The PDK used here is IHP SG13G2 with a modified .lib file: the timing, capacitance and power values were changed, while the .lef, .gds and wire RC files are unchanged. All results below are for the modified .lib, and differ from what the original PDK gives.

[config.mk]
export PLATFORM = ihp-sg13g2
export DESIGN_NAME = sc_io_input_conditioner
export DESIGN_NICKNAME = d
export VERILOG_FILES = /design/src/rtl/sc_io_input_conditioner_pkg.sv /design/src/rtl/sc_io_input_conditioner_debounce.sv /design/src/rtl/sc_io_input_conditioner.sv
export SDC_FILE = /design/constraint.sdc
export NUM_CORES = 1
export LEC_CHECK = 0
export ABC_AREA = 1
export BUFFER_PORTS_ARGS = -buffer_cell sg13g2_buf_4
export CAP_MARGIN = 10
export CORE_ASPECT_RATIO = 0.9
export CORE_MARGIN = 25
export CORE_UTILIZATION = 55
export CTS_BUF_LIST = sg13g2_buf_4 sg13g2_buf_8 sg13g2_buf_16
export CTS_CLUSTER_DIAMETER = 60
export DETAILED_ROUTE_END_ITERATION = 8
export GPL_ROUTABILITY_DRIVEN = 0
export LIB_FILES = /design/modified/sg13g2_stdcell_typ_1p20V_25C.lib
export PLACE_DENSITY_LB_ADDON = 0.05
export SETUP_SLACK_MARGIN = 0.05
export SYNTH_ARGS = -nofsm -noshare
export SYNTH_HDL_FRONTEND = slang
export SYNTH_HIERARCHICAL = 1
export SYNTH_SLANG_ARGS = --single-unit
[constraint.sdc]
create_clock -name clock -period 1.5 [get_ports clock]
set_clock_uncertainty 0.05 [all_clocks]
set_input_delay 0.225 -clock clock [delete_from_list [all_inputs] [get_ports clock]]
set_output_delay 0.225 -clock clock [all_outputs]
set_load 0.05 [all_outputs]
[src/rtl/sc_io_input_conditioner_pkg.sv]
// Shared constants for the DE1-SoC switch/key input conditioner: pin counts,
// key polarity and the debounce lengths used on hardware and in simulation.
package sc_io_input_conditioner_pkg;

  localparam int N_SW  = 10;
  localparam int N_KEY = 3;

  // DE1-SoC push buttons pull the pin low when pressed.
  localparam logic KEY_ACTIVE_LEVEL = 1'b0;

  // 10 ms at 50 MHz on the board; a short count keeps simulation fast.
  localparam int DEBOUNCE_CYCLES_HW  = 500000;
  localparam int DEBOUNCE_CYCLES_SIM = 4;

  function automatic int cnt_width(input int cycles);
    return (cycles < 2) ? 1 : $clog2(cycles);
  endfunction

endpackage

[src/rtl/sc_io_input_conditioner_debounce.sv]
// One conditioned input: 2-FF synchronizer followed by a counter debouncer.
// accept_o is high in the cycle whose rising edge updates clean_o.
module io_debounce_channel
  import sc_io_input_conditioner_pkg::*;
#(
  parameter int   DEBOUNCE_CYCLES = DEBOUNCE_CYCLES_SIM,
  parameter logic SYNC_RST_VAL    = 1'b0,
  parameter logic INVERT          = 1'b0
) (
  input  logic clock,
  input  logic resetn,
  input  logic raw_i,
  output logic clean_o,
  output logic accept_o
);

  localparam int            CW      = cnt_width(DEBOUNCE_CYCLES);
  localparam logic [CW-1:0] CNT_MAX = CW'(DEBOUNCE_CYCLES - 1);

  logic          sync1_q;
  logic          sync2_q;
  logic          clean_q;
  logic          clean_d;
  logic [CW-1:0] cnt_q;
  logic [CW-1:0] cnt_d;
  logic          level;
  logic          accept;

  // Inversion happens after the synchronizer so the flops see the raw pin.
  assign level = sync2_q ^ INVERT;

  always_comb begin
    cnt_d   = cnt_q;
    clean_d = clean_q;
    accept  = 1'b0;
    if (level == clean_q) begin
      cnt_d = '0;
    end else if (cnt_q == CNT_MAX) begin
      clean_d = level;
      cnt_d   = '0;
      accept  = 1'b1;
    end else begin
      cnt_d = cnt_q + CW'(1);
    end
  end

  always_ff @(posedge clock or negedge resetn) begin
    if (!resetn) begin
      sync1_q <= SYNC_RST_VAL;
      sync2_q <= SYNC_RST_VAL;
      cnt_q   <= '0;
      clean_q <= 1'b0;
    end else begin
      sync1_q <= raw_i;
      sync2_q <= sync1_q;
      cnt_q   <= cnt_d;
      clean_q <= clean_d;
    end
  end

  assign clean_o  = clean_q;
  assign accept_o = accept;

endmodule

[src/rtl/sc_io_input_conditioner.sv]
// Conditions raw DE1-SoC switch and key pins for the computer top level:
// per-channel synchronize + debounce, plus a CPU-clearable sticky press flag per key.
module sc_io_input_conditioner
  import sc_io_input_conditioner_pkg::*;
#(
  parameter int DEBOUNCE_CYCLES = DEBOUNCE_CYCLES_HW
) (
  input  logic             clock,
  input  logic             resetn,
  input  logic [N_SW-1:0]  sw_raw,
  input  logic [N_KEY-1:0] key_raw,
  input  logic [N_KEY-1:0] key_press_clr,
  output logic [N_SW-1:0]  sw_clean,
  output logic [N_KEY-1:0] key_clean,
  output logic [N_KEY-1:0] key_press
);

  logic [N_SW-1:0]  sw_accept;
  logic [N_KEY-1:0] key_accept;
  logic [N_KEY-1:0] key_rise;
  logic [N_KEY-1:0] key_press_q;
  logic [N_KEY-1:0] key_press_d;
  logic             unused_sw_accept;

  for (genvar i = 0; i < N_SW; i++) begin : g_sw
    io_debounce_channel #(
      .DEBOUNCE_CYCLES (DEBOUNCE_CYCLES),
      .SYNC_RST_VAL    (1'b0),
      .INVERT          (1'b0)
    ) u_chan (
      .clock    (clock),
      .resetn   (resetn),
      .raw_i    (sw_raw[i]),
      .clean_o  (sw_clean[i]),
      .accept_o (sw_accept[i])
    );
  end

  // Key synchronizers reset to the released pin level so no press is seen at reset exit.
  for (genvar i = 0; i < N_KEY; i++) begin : g_key
    io_debounce_channel #(
      .DEBOUNCE_CYCLES (DEBOUNCE_CYCLES),
      .SYNC_RST_VAL    (~KEY_ACTIVE_LEVEL),
      .INVERT          (KEY_ACTIVE_LEVEL == 1'b0)
    ) u_chan (
      .clock    (clock),
      .resetn   (resetn),
      .raw_i    (key_raw[i]),
      .clean_o  (key_clean[i]),
      .accept_o (key_accept[i])
    );
  end

  assign unused_sw_accept = &{1'b0, sw_accept};

  // A press edge in the same cycle as a clear keeps the flag set so no press is lost.
  assign key_rise    = key_accept & ~key_clean;
  assign key_press_d = key_rise | (key_press_q & ~key_press_clr);

  always_ff @(posedge clock or negedge resetn) begin
    if (!resetn) begin
      key_press_q <= '0;
    end else begin
      key_press_q <= key_press_d;
    end
  end

  assign key_press = key_press_q;

endmodule

[ihp-sg13g2_excerpts/config.mk]
# Excerpt of ihp-sg13g2/config.mk
# The design's config.mk overrides what is set with ?=.
export DONT_USE_CELLS += \
sg13g2_lgcp_1 \
sg13g2_sighold \
sg13g2_slgcp_1 \
sg13g2_dfrbp_2
export CORE_MARGIN ?= 17.5
export PLACE_DENSITY ?= 0.65
export MIN_ROUTING_LAYER    ?= Metal2
export MAX_ROUTING_LAYER    ?= Metal5
[ihp-sg13g2_excerpts/tech.lef]
# Excerpt of ihp-sg13g2/lef/sg13g2_tech.lef
LAYER Metal1
  TYPE ROUTING ;
  DIRECTION HORIZONTAL ;
  PITCH 0.42 ;
  WIDTH 0.16 ;
END Metal1
LAYER Metal2
  TYPE ROUTING ;
  DIRECTION VERTICAL ;
  PITCH 0.48 ;
  WIDTH 0.20 ;
END Metal2
LAYER Metal3
  TYPE ROUTING ;
  DIRECTION HORIZONTAL ;
  PITCH 0.42 ;
  WIDTH 0.20 ;
END Metal3
LAYER Metal4
  TYPE ROUTING ;
  DIRECTION VERTICAL ;
  PITCH 0.48 ;
  WIDTH 0.20 ;
END Metal4
LAYER Metal5
  TYPE ROUTING ;
  DIRECTION HORIZONTAL ;
  PITCH 0.42 ;
  WIDTH 0.20 ;
END Metal5
# Excerpt of ihp-sg13g2/lef/sg13g2_stdcell.lef
SITE CoreSite
  CLASS CORE ;
  SIZE 0.48 BY 3.78 ;
END CoreSite
[ihp-sg13g2_excerpts/setRC.tcl]
# Excerpt of ihp-sg13g2/setRC.tcl
# kohm/um and pF/um, for estimates until the routed wires are extracted.
set_layer_rc -layer Metal2 -resistance 2.53519E-03 -capacitance 1.69121E-04
set_layer_rc -layer Metal3 -resistance 1.54329E-03 -capacitance 1.82832E-04
set_layer_rc -layer Metal4 -resistance 6.31424E-04 -capacitance 1.66454E-04
set_layer_rc -layer Metal5 -resistance 6.84051E-04 -capacitance 8.57431E-05
set_wire_rc -signal -resistance 2.07259E-03 -capacitance 1.73072E-04
set_wire_rc -clock -resistance 2.48603E-03 -capacitance 1.44812E-04
[ihp-sg13g2_excerpts/modified/cells.lib]
/* Modified .lib (not the original IHP SG13G2 values) */
/* Excerpt of the modified library that the flow read. It holds, for a selection of cell families,
   the type with the most instances after synthesis of run 1. It also covers part of the worst setup
   path after layout of run 1. Some of that path's arcs have their delay table, with only the index
   points near the path's slews and loads. Further tables are examples, with their first few index
   points only. Everything else is left out. */
/* /design/modified/sg13g2_stdcell_typ_1p20V_25C.lib (modified) */
library (sg13g2_stdcell_typ_1p20V_25C) {
  delay_model : table_lookup;
  capacitive_load_unit (1,pf);
  leakage_power_unit : "1pW";
  time_unit : "1ns";
  voltage_unit : "1V";
  nom_voltage : 1.2;
  power_lut_template (POWER_7x7ds1) {
    variable_1 : input_transition_time;
    variable_2 : total_output_net_capacitance;
  }
  lu_table_template (TIMING_DELAY_7x7ds1) {
    variable_1 : input_net_transition;
    variable_2 : total_output_net_capacitance;
  }
  power_lut_template (passive_POWER_7x1ds1) {
    variable_1 : input_transition_time;
  }
  cell (sg13g2_a21oi_1) {
    area : 9.072;
    cell_leakage_power : 114.477;
    pin (Y) {
      direction : "output";
      function : "!((A1*A2)+B1)";
      timing () {
        related_pin : "A1";
        timing_sense : negative_unate;
        timing_type : combinational;
        cell_rise (TIMING_DELAY_7x7ds1) {
          index_1 ("0.0186, 0.0966");
          index_2 ("0.001, 0.0234, 0.039");
          values ( \
            "0.0403428, 0.153685, 0.231113", \
            "0.0624771, 0.181599, 0.259392" \
          );
        }
      }
    }
    pin (A1) {
      direction : "input";
      capacitance : 0.00247141;
      rise_capacitance : 0.00244845;
      fall_capacitance : 0.00249437;
    }
    pin (A2) {
      direction : "input";
      capacitance : 0.00250058;
      rise_capacitance : 0.00253857;
      fall_capacitance : 0.00246259;
    }
    pin (B1) {
      direction : "input";
      capacitance : 0.0023602;
      rise_capacitance : 0.00241802;
      fall_capacitance : 0.00230239;
    }
  }
  cell (sg13g2_and2_1) {
    area : 9.072;
    pin (X) {
      direction : "output";
      function : "(A*B)";
      timing () {
        related_pin : "A";
        timing_sense : positive_unate;
        timing_type : combinational;
        cell_rise (TIMING_DELAY_7x7ds1) {
          index_1 ("0.0186, 0.0966");
          index_2 ("0.001, 0.0234, 0.039");
          values ( \
            "0.0649715, 0.13238, 0.175209", \
            "0.0965175, 0.16488, 0.207635" \
          );
        }
      }
    }
    pin (A) {
      direction : "input";
      capacitance : 0.00190692;
      rise_capacitance : 0.00190828;
      fall_capacitance : 0.00190556;
    }
    pin (B) {
      direction : "input";
      capacitance : 0.00190209;
      rise_capacitance : 0.00194212;
      fall_capacitance : 0.00186206;
    }
  }
  cell (sg13g2_and3_1) {
    area : 12.7008;
    cell_leakage_power : 186.261;
    pin (X) {
      direction : "output";
      function : "(A*B*C)";
    }
    pin (A) {
      direction : "input";
      capacitance : 0.00190179;
      rise_capacitance : 0.00189645;
      fall_capacitance : 0.00190712;
    }
    pin (B) {
      direction : "input";
      capacitance : 0.00188581;
      rise_capacitance : 0.0019174;
      fall_capacitance : 0.00185422;
    }
    pin (C) {
      direction : "input";
      capacitance : 0.00189186;
      rise_capacitance : 0.00193246;
      fall_capacitance : 0.00185126;
    }
  }
  cell (sg13g2_buf_4) {
    area : 14.5152;
    cell_leakage_power : 276.63;
    pin (X) {
      direction : "output";
      function : "A";
      timing () {
        related_pin : "A";
        timing_sense : positive_unate;
        timing_type : combinational;
        cell_rise (TIMING_DELAY_7x7ds1) {
          index_1 ("0.0186, 0.0966");
          index_2 ("0.001, 0.0936, 0.156");
          values ( \
            "0.0942474, 0.194808, 0.253357", \
            "0.149707, 0.251841, 0.310086" \
          );
        }
      }
    }
    pin (A) {
      direction : "input";
      capacitance : 0.00273959;
      rise_capacitance : 0.00285581;
      fall_capacitance : 0.00262338;
    }
  }
  cell (sg13g2_dfrbpq_1) {
    area : 48.9888;
    cell_leakage_power : 301.204;
    pin (Q) {
      direction : "output";
      function : "IQ";
    }
    pin (CLK) {
      direction : "input";
      capacitance : 0.00240962;
      rise_capacitance : 0.00258333;
      fall_capacitance : 0.00220696;
      internal_power () {
        rise_power (passive_POWER_7x1ds1) {
          index_1 ("0.0186, 0.0966");
          values ( \
            "0.00684902, 0.00660951" \
          );
        }
      }
    }
    pin (D) {
      direction : "input";
      capacitance : 0.00123507;
      rise_capacitance : 0.00122629;
      fall_capacitance : 0.00124386;
    }
    pin (RESET_B) {
      direction : "input";
      capacitance : 0.00442539;
      rise_capacitance : 0.00443403;
      fall_capacitance : 0.00441819;
    }
    ff (IQ,IQN) {
      clear : "RESET_B'";
      clocked_on : "CLK";
      next_state : "D";
    }
  }
  cell (sg13g2_dfrbpq_2) {
    area : 50.8032;
    pin (Q) {
      direction : "output";
      function : "IQ";
      timing () {
        related_pin : "CLK";
        timing_sense : non_unate;
        timing_type : rising_edge;
        cell_rise (TIMING_DELAY_7x7ds1) {
          index_1 ("0.0186, 0.0966, 0.174");
          index_2 ("0.001, 0.0468");
          values ( \
            "0.187576, 0.267954", \
            "0.229631, 0.309999", \
            "0.258401, 0.338751" \
          );
        }
      }
    }
    pin (CLK) {
      direction : "input";
      capacitance : 0.00241778;
      rise_capacitance : 0.00259179;
      fall_capacitance : 0.00221477;
    }
    pin (D) {
      direction : "input";
      capacitance : 0.00123825;
      rise_capacitance : 0.0012296;
      fall_capacitance : 0.00124692;
    }
    pin (RESET_B) {
      direction : "input";
      capacitance : 0.00446373;
      rise_capacitance : 0.00447274;
      fall_capacitance : 0.00445622;
    }
    ff (IQ,IQN) {
      clear : "RESET_B'";
      clocked_on : "CLK";
      next_state : "D";
    }
  }
  cell (sg13g2_inv_1) {
    area : 5.4432;
    cell_leakage_power : 57.3329;
    pin (Y) {
      direction : "output";
      function : "!(A)";
      timing () {
        related_pin : "A";
        timing_sense : negative_unate;
        timing_type : combinational;
        cell_rise (TIMING_DELAY_7x7ds1) {
          index_1 ("0.0186, 0.0966, 0.174");
          index_2 ("0.001, 0.0234, 0.039");
          values ( \
            "0.0207703, 0.0857459, 0.129418", \
            "0.0402317, 0.128653, 0.174065", \
            "0.0499539, 0.16264, 0.213349" \
          );
        }
      }
      internal_power () {
        related_pin : "A";
        rise_power (POWER_7x7ds1) {
          index_1 ("0.0186, 0.0966, 0.174");
          index_2 ("0.001, 0.0234, 0.039");
          values ( \
            "0.00103249, 0.00132772, 0.00132366", \
            "0.00103219, 0.00116338, 0.00121551", \
            "0.00115695, 0.0011255, 0.00115699" \
          );
        }
      }
    }
    pin (A) {
      direction : "input";
      capacitance : 0.00240866;
      rise_capacitance : 0.00245213;
      fall_capacitance : 0.0023652;
    }
  }
  cell (sg13g2_mux2_1) {
    area : 18.144;
    cell_leakage_power : 157.657;
    pin (X) {
      direction : "output";
      function : "(!S*A0)+(S*A1)";
      timing () {
        related_pin : "A0";
        timing_sense : positive_unate;
        timing_type : combinational;
        cell_rise (TIMING_DELAY_7x7ds1) {
          index_1 ("0.0186, 0.0966, 0.174");
          index_2 ("0.001, 0.0234, 0.039");
          values ( \
            "0.0902045, 0.170837, 0.221519", \
            "0.130753, 0.211765, 0.262558", \
            "0.158346, 0.240378, 0.291334" \
          );
        }
      }
    }
    pin (A0) {
      direction : "input";
      capacitance : 0.00286397;
      rise_capacitance : 0.0029077;
      fall_capacitance : 0.00282022;
    }
    pin (A1) {
      direction : "input";
      capacitance : 0.00297115;
      rise_capacitance : 0.00301471;
      fall_capacitance : 0.00292759;
    }
    pin (S) {
      direction : "input";
      capacitance : 0.00520182;
      rise_capacitance : 0.00524949;
      fall_capacitance : 0.00515415;
    }
  }
  cell (sg13g2_nand2_1) {
    area : 7.2576;
    cell_leakage_power : 78.8082;
    pin (Y) {
      direction : "output";
      function : "!(A*B)";
    }
    pin (A) {
      direction : "input";
      capacitance : 0.00199129;
      rise_capacitance : 0.00202007;
      fall_capacitance : 0.00196251;
    }
    pin (B) {
      direction : "input";
      capacitance : 0.0020549;
      rise_capacitance : 0.00213626;
      fall_capacitance : 0.00197354;
    }
  }
  cell (sg13g2_nand2_2) {
    area : 10.8864;
    pin (Y) {
      direction : "output";
      function : "!(A*B)";
      timing () {
        related_pin : "B";
        timing_sense : negative_unate;
        timing_type : combinational;
        cell_fall (TIMING_DELAY_7x7ds1) {
          index_1 ("0.0186, 0.0966");
          index_2 ("0.001, 0.0468");
          values ( \
            "0.0446079, 0.177136", \
            "0.0762828, 0.226303" \
          );
        }
      }
    }
    pin (A) {
      direction : "input";
      capacitance : 0.00385822;
      rise_capacitance : 0.00392211;
      fall_capacitance : 0.00379433;
    }
    pin (B) {
      direction : "input";
      capacitance : 0.00394206;
      rise_capacitance : 0.00410709;
      fall_capacitance : 0.00377703;
    }
  }
  cell (sg13g2_nor2_1) {
    area : 7.2576;
    cell_leakage_power : 57.2172;
    pin (Y) {
      direction : "output";
      function : "!(A+B)";
    }
    pin (A) {
      direction : "input";
      capacitance : 0.00279743;
      rise_capacitance : 0.00277121;
      fall_capacitance : 0.00282365;
    }
    pin (B) {
      direction : "input";
      capacitance : 0.00268554;
      rise_capacitance : 0.00275335;
      fall_capacitance : 0.00261771;
    }
  }
  cell (sg13g2_nor2b_1) {
    area : 9.072;
    pin (Y) {
      direction : "output";
      function : "!(A+!B_N)";
      timing () {
        related_pin : "A";
        timing_sense : negative_unate;
        timing_type : combinational;
        cell_rise (TIMING_DELAY_7x7ds1) {
          index_1 ("0.0186, 0.0966");
          index_2 ("0.001, 0.0234, 0.039");
          values ( \
            "0.0413267, 0.196663, 0.30216", \
            "0.0681573, 0.237931, 0.343562" \
          );
        }
      }
    }
    pin (A) {
      direction : "input";
      capacitance : 0.0026896;
      rise_capacitance : 0.00275759;
      fall_capacitance : 0.00262161;
    }
    pin (B_N) {
      direction : "input";
      capacitance : 0.00208466;
      rise_capacitance : 0.00211244;
      fall_capacitance : 0.00205688;
    }
  }
  cell (sg13g2_o21ai_1) {
    area : 9.072;
    cell_leakage_power : 75.984;
    pin (Y) {
      direction : "output";
      function : "!((A1+A2)*B1)";
      timing () {
        related_pin : "A2";
        timing_sense : negative_unate;
        timing_type : combinational;
        cell_fall (TIMING_DELAY_7x7ds1) {
          index_1 ("0.0186, 0.0966");
          index_2 ("0.001, 0.0234");
          values ( \
            "0.0306715, 0.104265", \
            "0.0488012, 0.131618" \
          );
        }
      }
      internal_power () {
        related_pin : "B1";
        rise_power (POWER_7x7ds1) {
          index_1 ("0.0186, 0.0966, 0.174");
          index_2 ("0.001, 0.0234");
          values ( \
            "0.00100116, 0.00130476", \
            "0.000910496, 0.00116523", \
            "0.000998151, 0.00107972" \
          );
        }
      }
    }
    pin (A1) {
      direction : "input";
      capacitance : 0.00313554;
      rise_capacitance : 0.00322169;
      fall_capacitance : 0.0030494;
    }
    pin (A2) {
      direction : "input";
      capacitance : 0.00310676;
      rise_capacitance : 0.00328061;
      fall_capacitance : 0.0029329;
    }
    pin (B1) {
      direction : "input";
      capacitance : 0.00298496;
      rise_capacitance : 0.00306865;
      fall_capacitance : 0.00290127;
    }
  }
  cell (sg13g2_or4_1) {
    area : 14.5152;
    cell_leakage_power : 71.9832;
    pin (X) {
      direction : "output";
      function : "(A+B+C+D)";
      timing () {
        related_pin : "B";
        timing_sense : positive_unate;
        timing_type : combinational;
        cell_fall (TIMING_DELAY_7x7ds1) {
          index_1 ("0.0186, 0.0966");
          index_2 ("0.001, 0.0234");
          values ( \
            "0.135994, 0.201193", \
            "0.155888, 0.221206" \
          );
        }
      }
      timing () {
        related_pin : "C";
        timing_sense : positive_unate;
        timing_type : combinational;
        cell_fall (TIMING_DELAY_7x7ds1) {
          index_1 ("0.0186, 0.0966");
          index_2 ("0.001, 0.0234");
          values ( \
            "0.124678, 0.189658", \
            "0.143899, 0.209357" \
          );
        }
      }
    }
    pin (A) {
      direction : "input";
      capacitance : 0.00175974;
      rise_capacitance : 0.00176869;
      fall_capacitance : 0.00175078;
    }
    pin (B) {
      direction : "input";
      capacitance : 0.00169806;
      rise_capacitance : 0.00172193;
      fall_capacitance : 0.0016742;
    }
    pin (C) {
      direction : "input";
      capacitance : 0.00167579;
      rise_capacitance : 0.00171045;
      fall_capacitance : 0.00164113;
    }
    pin (D) {
      direction : "input";
      capacitance : 0.00161996;
      rise_capacitance : 0.00169087;
      fall_capacitance : 0.00154905;
    }
  }
  cell (sg13g2_xor2_1) {
    area : 14.5152;
    cell_leakage_power : 197.754;
    pin (X) {
      direction : "output";
      function : "(A^B)";
      timing () {
        related_pin : "A";
        timing_sense : non_unate;
        timing_type : combinational;
        cell_rise (TIMING_DELAY_7x7ds1) {
          index_1 ("0.0186, 0.0966");
          index_2 ("0.001, 0.0234, 0.039");
          values ( \
            "0.0722332, 0.23452, 0.345671", \
            "0.107428, 0.275233, 0.386745" \
          );
        }
      }
    }
    pin (A) {
      direction : "input";
      capacitance : 0.00384933;
      rise_capacitance : 0.00389515;
      fall_capacitance : 0.00380351;
    }
    pin (B) {
      direction : "input";
      capacitance : 0.00344086;
      rise_capacitance : 0.00349524;
      fall_capacitance : 0.00338648;
    }
  }
}
# results with the modified .lib
**Word level (Yosys, flattened, before mapping)**

Index checks and enable logic that the tools add are counted.

- Input port bits: 18
- Register bits after elaboration: 289
- Output and inout bits: 16
- Logic and storage cells: 158

- Equal/unequal tests: 26
- Muxes and demuxes: 32
- Reduce and logical (&&, ||, !) cells: 13
- Bitwise operators: 21
- $add $sub $neg: 13

Operators with widths:

| kind | count |
|---|---|
| 19-bit 2-to-1 mux | 26 |
| 19-bit by 1-bit adder with 19-bit output, second input constant | 13 |
| 19-bit equality test, second input constant | 13 |
| 2-bit AND reduction | 13 |
| 1-bit inverter | 16 |
| 1-bit equality test | 13 |
| 3-bit AND | 2 |
| 1-bit 2-to-1 mux | 6 |
| 3-bit inverter | 2 |
| 3-bit OR | 1 |

**Logic depth before layout (Yosys ltp)**

Gate-level depths: netlist of run 1.

- Word-level depth: 5
- Depth in mapped cells: 13
- Mapped depth without buffers: 9

**Modules after synthesis**

The synthesis of run 1 kept the hierarchy.

Modules (own cells, without submodules):

| module | area an instance (um2) | cells each | sequential area each (um2) | times used |
|---|---|---|---|---|
| io_debounce_channel at g_sw[0].u_chan ... | 1847.1 | 110 | 1077.8 | 10 |
| io_debounce_channel at g_key[0].u_chan ... | 1861.6 | 114 | 1077.8 | 3 |
| sc_io_input_conditioner | 244.9 | 15 | 147.0 | 1 |

**Worst setup path before layout of run 1**

OpenSTA, ideal clock, no wires.

- Path type: reg-to-reg
- From: register g_sw[0].u_chan.cnt_q[0]
- To: register g_sw[0].u_chan.cnt_q[18]
- Required time: 1.313 ns
- Slack: -0.082 ns
- Stages on the path, launching flop included: 13
- Library setup time: 0.137 ns
- Period minus slack after synthesis: 1.582 ns
- Path buffers: 4
- Data arrival time: 1.395 ns
- Path through: dfrbpq_1 -> nand2_2 -> or4_1 -> buf_4 -> or4_1 -> buf_2 -> or4_1 -> buf_4 -> or4_1 -> buf_4 -> or3_1 -> o21ai_1 -> nor2b_1

- Word-level cells in the longest chain between the ends: 3
- Elaborated cells between the ends (all ways): 4
- Classes of those cells: add/sub: 1; eq/ne: 1; mux: 2

RTL lines:

| item | line | RTL |
|---|---|---|
| from (decl) | sc_io_input_conditioner_debounce.sv:24 | `logic [CW-1:0] cnt_q;` |
| from (signal assigned) | sc_io_input_conditioner_debounce.sv:56 | `cnt_q <= cnt_d;` |
| 19-bit by 1-bit adder with 19-bit output or 19-bit equality test (tied branches) | sc_io_input_conditioner_debounce.sv:43, sc_io_input_conditioner_debounce.sv:38 |  |
| 19-bit 2-to-1 mux (*) | sc_io_input_conditioner_debounce.sv:38 | `end else if (cnt_q == CNT_MAX) begin` |
| 19-bit 2-to-1 mux (*) | sc_io_input_conditioner_debounce.sv:36 | `if (level == clean_q) begin` |
| via g_sw[0].u_chan.cnt_d[18] | sc_io_input_conditioner_debounce.sv:25 | `logic [CW-1:0] cnt_d;` |

Mark *: on every way through the listed nets, which the timed path passes. The rest lies on a longest branch.
A chain may end at the register's enable or synchronous reset.

**Worst setup path after layout of run 1**

- From: register g_sw[9].u_chan.cnt_q[0]
- To: register g_sw[9].u_chan.cnt_q[16]

- Word-level cells in the longest chain between the ends: 3
- Elaborated cells between the ends (all ways): 4
- Classes of those cells: add/sub: 1; eq/ne: 1; mux: 2

RTL lines:

| item | line |
|---|---|
| from (decl) | sc_io_input_conditioner_debounce.sv:24 |
| from (signal assigned) | sc_io_input_conditioner_debounce.sv:56 |
| 19-bit by 1-bit adder with 19-bit output or 19-bit equality test (tied branches) | sc_io_input_conditioner_debounce.sv:43, sc_io_input_conditioner_debounce.sv:38 |
| 19-bit 2-to-1 mux (*) | sc_io_input_conditioner_debounce.sv:38 |
| 19-bit 2-to-1 mux (*) | sc_io_input_conditioner_debounce.sv:36 |
| via g_sw[9].u_chan.cnt_d[16] | sc_io_input_conditioner_debounce.sv:25 |

Marked as above.

**Use of the excerpt's cells after synthesis of run 1**

Cells by type:

| cell type | count | total area (um2) |
|---|---|---|
| dfrbpq_1 | 289 | 14157.8 |
| inv_1 | 281 | 1529.5 |
| o21ai_1 | 175 | 1587.6 |
| nor2_1 | 171 | 1241.0 |
| a21oi_1 | 125 | 1134.0 |
| or4_1 | 80 | 1161.2 |
| nand2_1 | 58 | 420.9 |
| buf_4 | 30 | 435.5 |
| nor2b_1 | 20 | 181.4 |
| mux2_1 | 13 | 235.9 |
| xor2_1 | 13 | 188.7 |
| nand2_2 | 13 | 141.5 |
| and3_1 | 10 | 127.0 |
| and2_1 | 10 | 90.7 |
| other types (11) | 169 | 1667.4 |
| all cells | 1457 | 24300.3 |

**Cell delays on the worst setup path of the routed design of run 1**

Extracted parasitics: loads include the wires, and delays are computed at the effective capacitance, not at the whole load.

- Path type: reg-to-reg
- Clock arrival at the launching flip-flop: 0.3818 ns

Arcs:

| cell type | timing arc | transitions | wire delay to the input (ns) | input transition (ns) | fanout | load capacitance (pF) | arc delay (ns) | output arrival (ns) |
|---|---|---|---|---|---|---|---|---|
| dfrbpq_2 | CLK -> Q | rise -> rise | 0.0000 | 0.0322 | 2 | 0.0071 | 0.2056 | 0.5874 |
| nand2_2 | B -> Y | rise -> fall | 0.0001 | 0.0333 | 3 | 0.0105 | 0.0788 | 0.6662 |
| or4_1 | C -> X | fall -> fall | 0.0001 | 0.0594 | 4 | 0.0150 | 0.1753 | 0.8416 |
| or4_1 | C -> X | fall -> fall | 0.0002 | 0.0606 | 5 | 0.0186 | 0.1861 | 1.0279 |
| or4_1 | C -> X | fall -> fall | 0.0001 | 0.0708 | 3 | 0.0106 | 0.1655 | 1.1935 |
| or4_1 | B -> X | fall -> fall | 0.0001 | 0.0487 | 6 | 0.0194 | 0.1970 | 1.3906 |
| nor2_2 | A -> Y | fall -> rise | 0.0002 | 0.0732 | 2 | 0.0082 | 0.0924 | 1.4832 |
| and2_1 | A -> X | rise -> rise | 0.0001 | 0.0670 | 2 | 0.0096 | 0.1106 | 1.5939 |
| o21ai_1 | A2 -> Y | rise -> fall | 0.0000 | 0.0503 | 1 | 0.0034 | 0.0463 | 1.6402 |
| nor2b_1 | A -> Y | fall -> rise | 0.0000 | 0.0438 | 1 | 0.0020 | 0.0570 | 1.6972 |

- Data arrival time: 1.6972 ns
- Required time: 1.7003 ns
- Slack: 0.0030 ns

# results with the modified .lib
==> run summary, run 1 <==
result of the run = completed
combinational cell fraction of total power = 0.025
number of nets in the layout = 1693
vias per std cell = 5.84
initial drt markers = 409
Worst Hold Margin = 0.163 ns
Die W = 271 um
Final Routed Wirelength = 33.1 mm
number of warnings printed during yosys synthesis = 16
Area growth syn-to-layout = 15.5%
vertical die dimension = 249 um
Net Sw Frac = 0.167
RSZ-0062 raised after global routing = true
antenna cell count = 0
net switching power = 2.15 mW
logic depth of the worst register-to-register path = 9
leakage power summed over all cells = 1210 nW
endpoint required time on the critical path = 1.70 ns
ratio of cells with drive above 1 in the final layout = 0.113
number of maximum-capacitance constraint violations = 0
hpwl dp = 22.6 mm
initial antenna violation count = 0
wire length per cell after detailed routing = 19.7 um
number of cells on the critical path = 9
tap cell instance count = 0
post-route DRC violation count = 0
sinks on the clock net = 289
grt Metal4 use = 0
internal power contribution = 10.8 mW
cell chosen for the clock root = sg13g2_buf_8
Mapped Nets = 1465
sort of element at the end of the critical path = flop
area of the core region = 0.0433 mm^2
Skew-Pair Late Insertion Delay = 0.39 ns
pin count of the biggest net entering global routing = 9
TritonCTS buffer count = 48
Metal3 track demand over resource = 0.109
normalized max-slew margin = 0.873
class of the tightest hold or removal check = flop to flop
maximum clock frequency = 668 MHz
Crit Path Class = flop to flop
share of the cycle needed by the critical path after routing = 0.998
Clock Path Buffers = 3
Final Total Pwr = 12.9 mW
Final Non-Filler Cells = 1684
cell total after placement = 1504
kind of launch point of the worst setup path = flop
depth of the CTS H-tree = 3
# IOs = 34
GRT Max-Usage Layer = Metal2
number of hold violations in the final report = 0
Post-Place Worst Slack = 0.0589 ns
Critical Path Sink = g_sw[9].u_chan/cnt_q[16]
CP Cell Sequence = nand2_2 > or4_1 > or4_1 > or4_1 > or4_1 > nor2_2 > and2_1 > o21ai_1 > nor2b_1
Critical path buffers and inverters = 0
setup_tns = 0 ns
Worst-path clk slew = 0.03 ns
setup slack, reg-to-reg = 0.003 ns
Final min period = 1.50 ns
Std-Cell Rows = 52
overall die area = 0.0675 mm^2
endpoints failing setup = 0
fraction of power consumed by the clock network = 0.468
worst voltage drop across the vdd grid = 15.7 mV
Critical Path Most Common Cell = sg13g2_or4_1
total power divided by cell area = 462 mW/mm^2
final setup slack of the worst path = 0.00304 ns
Initial Utilization = 0.559
Buffers on Ports = 33
total routing usage reported by global routing = 0.0632
transition time at the pin with the least slew margin = 0.318 ns
global-route wire length before repair = 54.3 mm
largest incremental delay on the critical path = 0.21 ns
clock tree from TritonCTS = built
routing usage on Metal2 = 0.147
number of vias in the routed layout = 9827
arrival time of data at the critical path endpoint = 1.70 ns
First-pass DRT Iterations = 4
number of max-fanout violations in the final report = 0
delay-heaviest family, CP = simple AND/OR/NAND/NOR gates
origin of the worst setup path = g_sw[9].u_chan/cnt_q[0]
startpoint of the most critical register-to-register path = g_sw[9].u_chan/cnt_q[0]
final number of max-transition violations = 0
Reg-to-Reg End = g_sw[9].u_chan/cnt_q[16]
critical-path maximum fanout = 6
Crit-path slowest cell = sg13g2_dfrbpq_2
number of routed nets with antenna violations = 0
mean area per synthesized cell = 16.7 um^2
sequential group share of total power = 0.507
synthesized cell area = 0.0242 mm^2
number of global-route vias before repair = 9883
overall overflow remaining after global route = 0
synthesized instance count = 1447
## per-stage QoR
| stage | util | cell area (um^2) |
|---|---|---|
| 2_1_floorplan | - | 24200 |
| 3_3_place_gp | 0.569 | 24700 |
| 3_5_place_dp | 0.569 | 24700 |
| 4_1_cts | 0.625 | 27100 |
| 5_1_grt | 0.646 | 28000 |
| 6_report | 0.646 | 28000 |
## registers in the layout, summed over array words and instances (netlist names)
| name | cells |
|---|---|
| g_key.u_chan/sync1_q | 3 |
| g_key.u_chan/clean_o | 3 |
| key_press | 3 |
| g_sw.u_chan/level | 10 |
| g_sw.u_chan/cnt_q | 190 |
| g_key.u_chan/sync2_q | 3 |
| g_sw.u_chan/sync1_q | 10 |
| g_sw.u_chan/clean_o | 10 |
| g_key.u_chan/cnt_q | 57 |
## metal layers
metal / part of all wire / routed length (um) / vias up
Metal3: 0.45 / 14800 / 82
Metal4: 0.0093 / 309 / 0
Metal5: 0 / 0 / -
Metal1: - / - / 5439
Metal2: 0.54 / 18000 / 4306
## worst min path at each step
stage	from	endpoint	slack (ns)	cells past startpoint
2_1_floorplan	g_key[0].u_chan/sync1_q	g_key[0].u_chan/sync2_q	0.16	0
3_3_place_gp	g_sw[0].u_chan/sync1_q	g_sw[0].u_chan/level	0.16	0
3_5_place_dp	g_sw[1].u_chan/sync1_q	g_sw[1].u_chan/level	0.16	0
4_1_cts	g_sw[0].u_chan/sync1_q	g_sw[0].u_chan/level	0.17	0
5_1_grt	g_sw[0].u_chan/sync1_q	g_sw[0].u_chan/level	0.17	0
6_report	g_sw[0].u_chan/sync1_q	g_sw[0].u_chan/level	0.16	0
## area by class of cell
class | count | area (um^2)
clock inverters | 8 | 56.2
inverters | 287 | 1590
fillers | 2097 | 15300
repair buffers | 231 | 2100
flip-flops and latches | 289 | 14200
multi-input cells | 818 | 7920
clock buffers | 51 | 2100
## cells in the final DEF (no fill, tap or decap), types with 20 or more instances in the layout
cell and instances:
sg13g2_nand2_1 53, sg13g2_buf_4 33, sg13g2_buf_16 41, sg13g2_nor2b_1 20, sg13g2_o21ai_1 175, sg13g2_nor4_1 30
sg13g2_nor2_1 157, sg13g2_inv_1 282, sg13g2_nor2_2 30, sg13g2_nor3_1 46, sg13g2_or4_1 80, sg13g2_a21oi_1 124
sg13g2_dfrbpq_1 266, sg13g2_dfrbpq_2 23, sg13g2_buf_1 163
## power by group through the flow
stage | Sequential, mW | Combinational [mW] | Clock [mW]
floorplan | 6.61 | 0.0988 | 0
global placement | 6.61 | 0.285 | 0
detailed placement | 6.61 | 0.290 | 0
CTS | 6.54 | 0.315 | 6.15
global route | 6.55 | 0.370 | 6.42
finish | 6.55 | 0.320 | 6.04
## timing repair
item                       CTS  global route
pin swaps                    1            51
hold endpoints to repair    16             0
cloned                       0             0
setup endpoints to repair    1            54
setup buffers                1           104
resized for setup            0            46
hold buffers                16             0
(Power assumes the default switching activity.)
==> run 2, diff against run 1 <==
Settings changed: ABC_AREA 1 to 0, CORE_UTILIZATION 55 to 56.
# results with the modified .lib
==> run summary, run 2 <==
number of maximum-capacitance constraint violations = 0
ratio of cells with drive above 1 in the final layout = 0.185
share of the cycle needed by the critical path after routing = 0.965
final number of max-transition violations = 0
RSZ-0062 raised after global routing = true
net switching power = 2.17 mW
number of nets in the layout = 1701
overall overflow remaining after global route = 0
sequential cell area in the final layout = 0.0143 mm^2
fraction of power consumed by the clock network = 0.465
most common cell after layout, fill and taps aside = sg13g2_dfrbpq_1
synthesized instance count = 1393
cell chosen for the clock root = sg13g2_buf_8
sequential group share of total power = 0.510
combinational cell fraction of total power = 0.026
overall die area = 0.0699 mm^2
number of max-fanout violations in the final report = 0
synthesized cell area = 0.0257 mm^2
combined area of the multi-input logic cells = 0.0110 mm^2
endpoint required time on the critical path = 1.68 ns
Buffers on Ports = 33
total power divided by cell area = 423 mW/mm^2
mean area per synthesized cell = 18.5 um^2
register containing the most flip-flops in the final layout = g_sw.u_chan/cnt_q
# IOs = 34
tap cell instance count = 0
Die W = 276 um
depth of the CTS H-tree = 3
Initial Utilization = 0.571
Crit Path Class = flop to flop
antenna cell count = 0
critical-path maximum fanout = 5
Std-Cell Rows = 53
largest incremental delay on the critical path = 0.24 ns
clock tree from TritonCTS = built
initial antenna violation count = 0
internal power contribution = 10.8 mW
kind of launch point of the worst setup path = flop
arrival time of data at the critical path endpoint = 1.63 ns
vertical die dimension = 253 um
Area growth syn-to-layout = 18.9%
global-route wire length before repair = 61.1 mm
endpoints failing setup = 0
normalized max-slew margin = 0.851
setup_tns = 0 ns
flip-flop count of the largest register after layout = 190
CP Cell Sequence = nand4_1 > buf_2 > buf_1 > nor4_1 > xnor2_1 > nor3_1
hpwl dp = 26.0 mm
final setup slack of the worst path = 0.0519 ns
number of routed nets with antenna violations = 0
TritonCTS buffer count = 48
transition time at the pin with the least slew margin = 0.375 ns
sinks on the clock net = 289
Post-Place Worst Slack = -0.0210 ns
sort of element at the end of the critical path = flop
Layout Utilization = 0.679
Clock Path Buffers = 3
most used cells in the layout excluding fill and tap cells = 238 x sg13g2_dfrbpq_1, 214 x sg13g2_nor2_1, 184 x sg13g2_buf_1
Final Routed Wirelength = 37.7 mm
Net Sw Frac = 0.168
First-pass DRT Iterations = 5
Skew-Pair Late Insertion Delay = 0.39 ns
area of the core region = 0.0451 mm^2
number of vias in the routed layout = 10300
number of global-route vias before repair = 10500
initial drt markers = 558
Crit-path slowest cell = sg13g2_dfrbpq_1
delay-heaviest family, CP = simple AND/OR/NAND/NOR gates
leakage power summed over all cells = 1170 nW
result of the run = completed
maximum clock frequency = 691 MHz
vias per std cell = 6.08
number of hold violations in the final report = 0
class of the tightest hold or removal check = input pin to async pin
wire length per cell after detailed routing = 22.2 um
Filler Cells Inserted = 2053
total routing usage reported by global routing = 0.0679
Mapped Nets = 1411
number of warnings printed during yosys synthesis = 16
Worst-path clk slew = 0.03 ns
largest registers = g_sw.u_chan/cnt_q: 190 flops, g_key.u_chan/cnt_q: 57 flops
post-route DRC violation count = 0
worst voltage drop across the vdd grid = 8.78 mV
Critical path buffers and inverters = 2
Final min period = 1.45 ns
pin count of the biggest net entering global routing = 9
## run 2: changes by cell type in the layout (fill, tap and decap cells not counted), moves of 54 or more
cell	before	now
sg13g2_nor2_1	157	214
sg13g2_a21oi_1	124	13
sg13g2_xnor2_1	0	172
sg13g2_o21ai_1	175	13
sg13g2_or4_1	80	3
sg13g2_nor4_2	0	54
sg13g2_nand4_1	9	65
sg13g2_inv_1	282	86
## run 2: path summary, 6_finish.rpt
| check | from | to | slack, ns | cells after the start |
|---|---|---|---|---|
| worst max-delay path | g_sw[0].u_chan/cnt_q[1] | g_sw[0].u_chan/cnt_q[13] | 0.05 | 6 |
| worst min register to register | g_sw[3].u_chan/sync1_q | g_sw[3].u_chan/level | 0.17 | 0 |
| worst max register to register | g_sw[0].u_chan/cnt_q[1] | g_sw[0].u_chan/cnt_q[13] | 0.05 | 6 |
| min in group clock | g_sw[3].u_chan/sync1_q | g_sw[3].u_chan/level | 0.17 | 0 |
| worst min-delay path | resetn | g_sw[0].u_chan/cnt_q[18] | 0.08 | 1 |
| max in group asynchronous | resetn | g_sw[5].u_chan/cnt_q[16] | 0.63 | 4 |
## run 2: stage by stage
stage / power (mW) / hold slack [ns] / instances / instance area (um^2)
2_1_floorplan: 6.73 / 0.156 / 1393 / 25700
3_3_place_gp: 6.93 / 0.156 / 1547 / 27100
3_5_place_dp: 6.94 / 0.156 / 1547 / 27100
4_1_cts: 13.0 / 0.0668 / 1633 / 29500
5_1_grt: 13.4 / 0.0472 / 1696 / 30600
6_report: 12.9 / 0.0821 / 1696 / 30600
## run 2: power groups by stage
stage               Clock, mW  Combinational (mW)  Sequential [mW]
floorplan                   0               0.101             6.63
global placement            0               0.292             6.64
detailed placement          0               0.294             6.64
CTS                      6.11               0.322             6.58
global route             6.38               0.376             6.60
finish                   6.01               0.331             6.59
## run 2: area by class of cell
cell class | count | share of cell area
Clock inverter | 12 | 0.00243
Timing Repair Buffer | 305 | 0.0919
Multi-Input combinational cell | 962 | 0.359
Sequential cell | 289 | 0.466
Clock buffer | 51 | 0.0678
Inverter | 77 | 0.0137
## run 2: layer usage
| layer | track usage | wire length (um) | vias up |
|---|---|---|---|
| Metal5 | 0 | 0 | - |
| Metal3 | 0.109 | 16100 | 95 |
| Metal4 | 0 | 355 | 0 |
| Metal1 | - | - | 5608 |
| Metal2 | 0.169 | 21300 | 4601 |
## run 2: timing repair
action,in CTS,in global routing
gates resized for setup,8,123
hold buffers,16,0
hold endpoints to repair,16,0
setup buffers,7,63
endpoints found under the setup margin,17,99
gates cloned,0,0
pin swaps,7,63
==> run 3, diff against run 2 <==
Settings changed: CELL_PAD_IN_SITES_DETAIL_PLACEMENT set to 2, CELL_PAD_IN_SITES_GLOBAL_PLACEMENT set to 2, CORE_UTILIZATION 56 to 39, MAX_ROUTING_LAYER set to Metal4.
# results with the modified .lib
==> run summary, run 3 (synthesis gave the netlist of run 2 again) <==
number of global-route vias before repair = 11800
result of the run = completed
vias per std cell = 5.95
Final min period = 1.45 ns
Net Sw Frac = 0.175
# IOs = 34
sinks on the clock net = 289
kind of launch point of the worst setup path = flop
tap cell instance count = 0
Area growth syn-to-layout = 24.8%
normalized max-slew margin = 0.826
overall overflow remaining after global route = 0
most common cell after layout, fill and taps aside = sg13g2_buf_1
global-route wire length before repair = 74.2 mm
share of the cycle needed by the critical path after routing = 0.970
endpoints failing setup = 0
final number of max-transition violations = 0
sequential group share of total power = 0.455
transition time at the pin with the least slew margin = 0.436 ns
worst voltage drop across the vdd grid = 14.7 mV
cell area after layout = 0.0321 mm^2
TritonCTS buffer count = 54
Final Routed Wirelength = 46.4 mm
number of vias in the routed layout = 10700
clock tree from TritonCTS = built
class of the tightest hold or removal check = flop to flop
Skew-Pair Late Insertion Delay = 0.42 ns
Die W = 321 um
pin count of the biggest net entering global routing = 9
arrival time of data at the critical path endpoint = 1.69 ns
hpwl dp = 31.9 mm
initial antenna violation count = 0
number of max-fanout violations in the final report = 0
vertical die dimension = 294 um
ratio of cells with drive above 1 in the final layout = 0.227
flip-flop count of the largest register after layout = 190
number of hold violations in the final report = 0
depth of the CTS H-tree = 3
antenna cell count = 0
combinational cell fraction of total power = 0.025
Filler Cells Inserted = 3933
endpoint required time on the critical path = 1.73 ns
cell total after placement = 1578
First-pass DRT Iterations = 4
overall die area = 0.0942 mm^2
Buffers on Ports = 33
wire length per cell after detailed routing = 25.9 um
post-route DRC violation count = 0
Final Total Pwr = 14.5 mW
net switching power = 2.53 mW
register containing the most flip-flops in the final layout = g_sw.u_chan/cnt_q
number of nets in the layout = 1781
sort of element at the end of the critical path = flop
most used cells in the layout excluding fill and tap cells = 235 x sg13g2_buf_1, 213 x sg13g2_dfrbpq_1, 210 x sg13g2_nor2_1
largest registers = g_sw.u_chan/cnt_q: 190 flops, g_key.u_chan/cnt_q: 57 flops
critical-path maximum fanout = 5
internal power contribution = 11.9 mW
fraction of power consumed by the clock network = 0.520
number of maximum-capacitance constraint violations = 0
Std-Cell Rows = 64
total routing usage reported by global routing = 0.0867
Clock Path Buffers = 3
Initial Utilization = 0.394
cell chosen for the clock root = sg13g2_buf_8
number of routed nets with antenna violations = 0
leakage power summed over all cells = 2560 nW
placed cell areas = 0.0273 mm^2
Worst-path clk slew = 0.04 ns
maximum clock frequency = 688 MHz
area of the core region = 0.0654 mm^2
Crit Path Class = flop to flop
total power divided by cell area = 450 mW/mm^2
RSZ-0062 raised after global routing = true
Final Non-Filler Cells = 1791
initial drt markers = 377
==> run 3: changes by cell type in the layout (fill, tap and decap cells not counted), moves of 3 or more <==
cell / change
sg13g2_buf_1: +51
sg13g2_dfrbpq_1: -25
sg13g2_dfrbpq_2: +25
sg13g2_buf_2: +20
sg13g2_nor4_1: -17
sg13g2_nor4_2: +17
sg13g2_buf_16: +10
sg13g2_buf_8: +9
sg13g2_nor2_1: -4
sg13g2_nor2_2: +4
sg13g2_inv_2: +3
==> run 3: path summary, 6_finish.rpt <==
kind	slack, ns	from	cells after the start	end
hold reg to reg	0.16	g_sw[1].u_chan/sync1_q	0	g_sw[1].u_chan/level
hold / removal	0.16	g_sw[1].u_chan/sync1_q	0	g_sw[1].u_chan/level
max in group asynchronous	0.13	resetn	5	g_sw[9].u_chan/sync1_q
min in group asynchronous	0.55	resetn	2	g_sw[6].u_chan/clean_o
setup reg to reg	0.05	g_sw[7].u_chan/cnt_q[1]	7	g_sw[7].u_chan/cnt_q[12]
setup / recovery	0.05	g_sw[7].u_chan/cnt_q[1]	7	g_sw[7].u_chan/cnt_q[12]
==> run 3: cell type report <==
| class | count | area (um^2) | share of cell area |
|---|---|---|---|
| inverter | 77 | 419 | 0.0130 |
| clock buffer | 67 | 2670 | 0.0831 |
| timing repair buffer | 379 | 3440 | 0.107 |
| sequential | 289 | 14300 | 0.445 |
| clock inverter | 17 | 118 | 0.00367 |
| multi-input combinational | 962 | 11200 | 0.348 |
==> run 3: critical path, stage by stage, from the launching register on <==
cell             delay (ns)
sg13g2_dfrbpq_2        0.21
sg13g2_nand4_1         0.23
sg13g2_buf_2           0.23
sg13g2_buf_2           0.14
sg13g2_buf_1           0.10
sg13g2_nor4_2          0.16
sg13g2_xnor2_1         0.15
sg13g2_nor2_1          0.05
==> run 3: metal layers <==
| metal | routed length [um] | global-route usage |
|---|---|---|
| Metal2 | 26700 | 0.156 |
| Metal5 | 0 | - |
| Metal3 | 19700 | 0.101 |
| Metal4 | 42 | 0 |
==> run 3: power by group through the flow <==
stage          clock network [mW]  logic (mW)  registers, mW
2_1_floorplan                   0       0.101           6.63
3_3_place_gp                    0       0.326           6.63
3_5_place_dp                    0       0.328           6.64
4_1_cts                      7.65       0.358           6.57
5_1_grt                      7.99       0.419           6.59
6_report                     7.53       0.364           6.58
==> run 3: timing repair <==
action | in CTS | in global routing
pin swaps | 13 | 102
setup buffers | 10 | 102
endpoints found under the setup margin | 27 | 137
hold endpoints to repair | 16 | 1
gates resized for setup | 15 | 189
hold buffers | 16 | 1
==> run 3: through the flow <==
step	setup TNS, ns	setup WS, ns	utilization	hold slack, ns
2_1_floorplan	0	0.128	-	0.156
3_3_place_gp	0	0.0320	0.417	0.156
3_5_place_dp	-0.0546	-0.0371	0.417	0.158
4_1_cts	0	0.0342	0.466	0.00258
5_1_grt	-0.381	-0.0610	0.492	0.169
6_report	0	0.0457	0.492	0.164
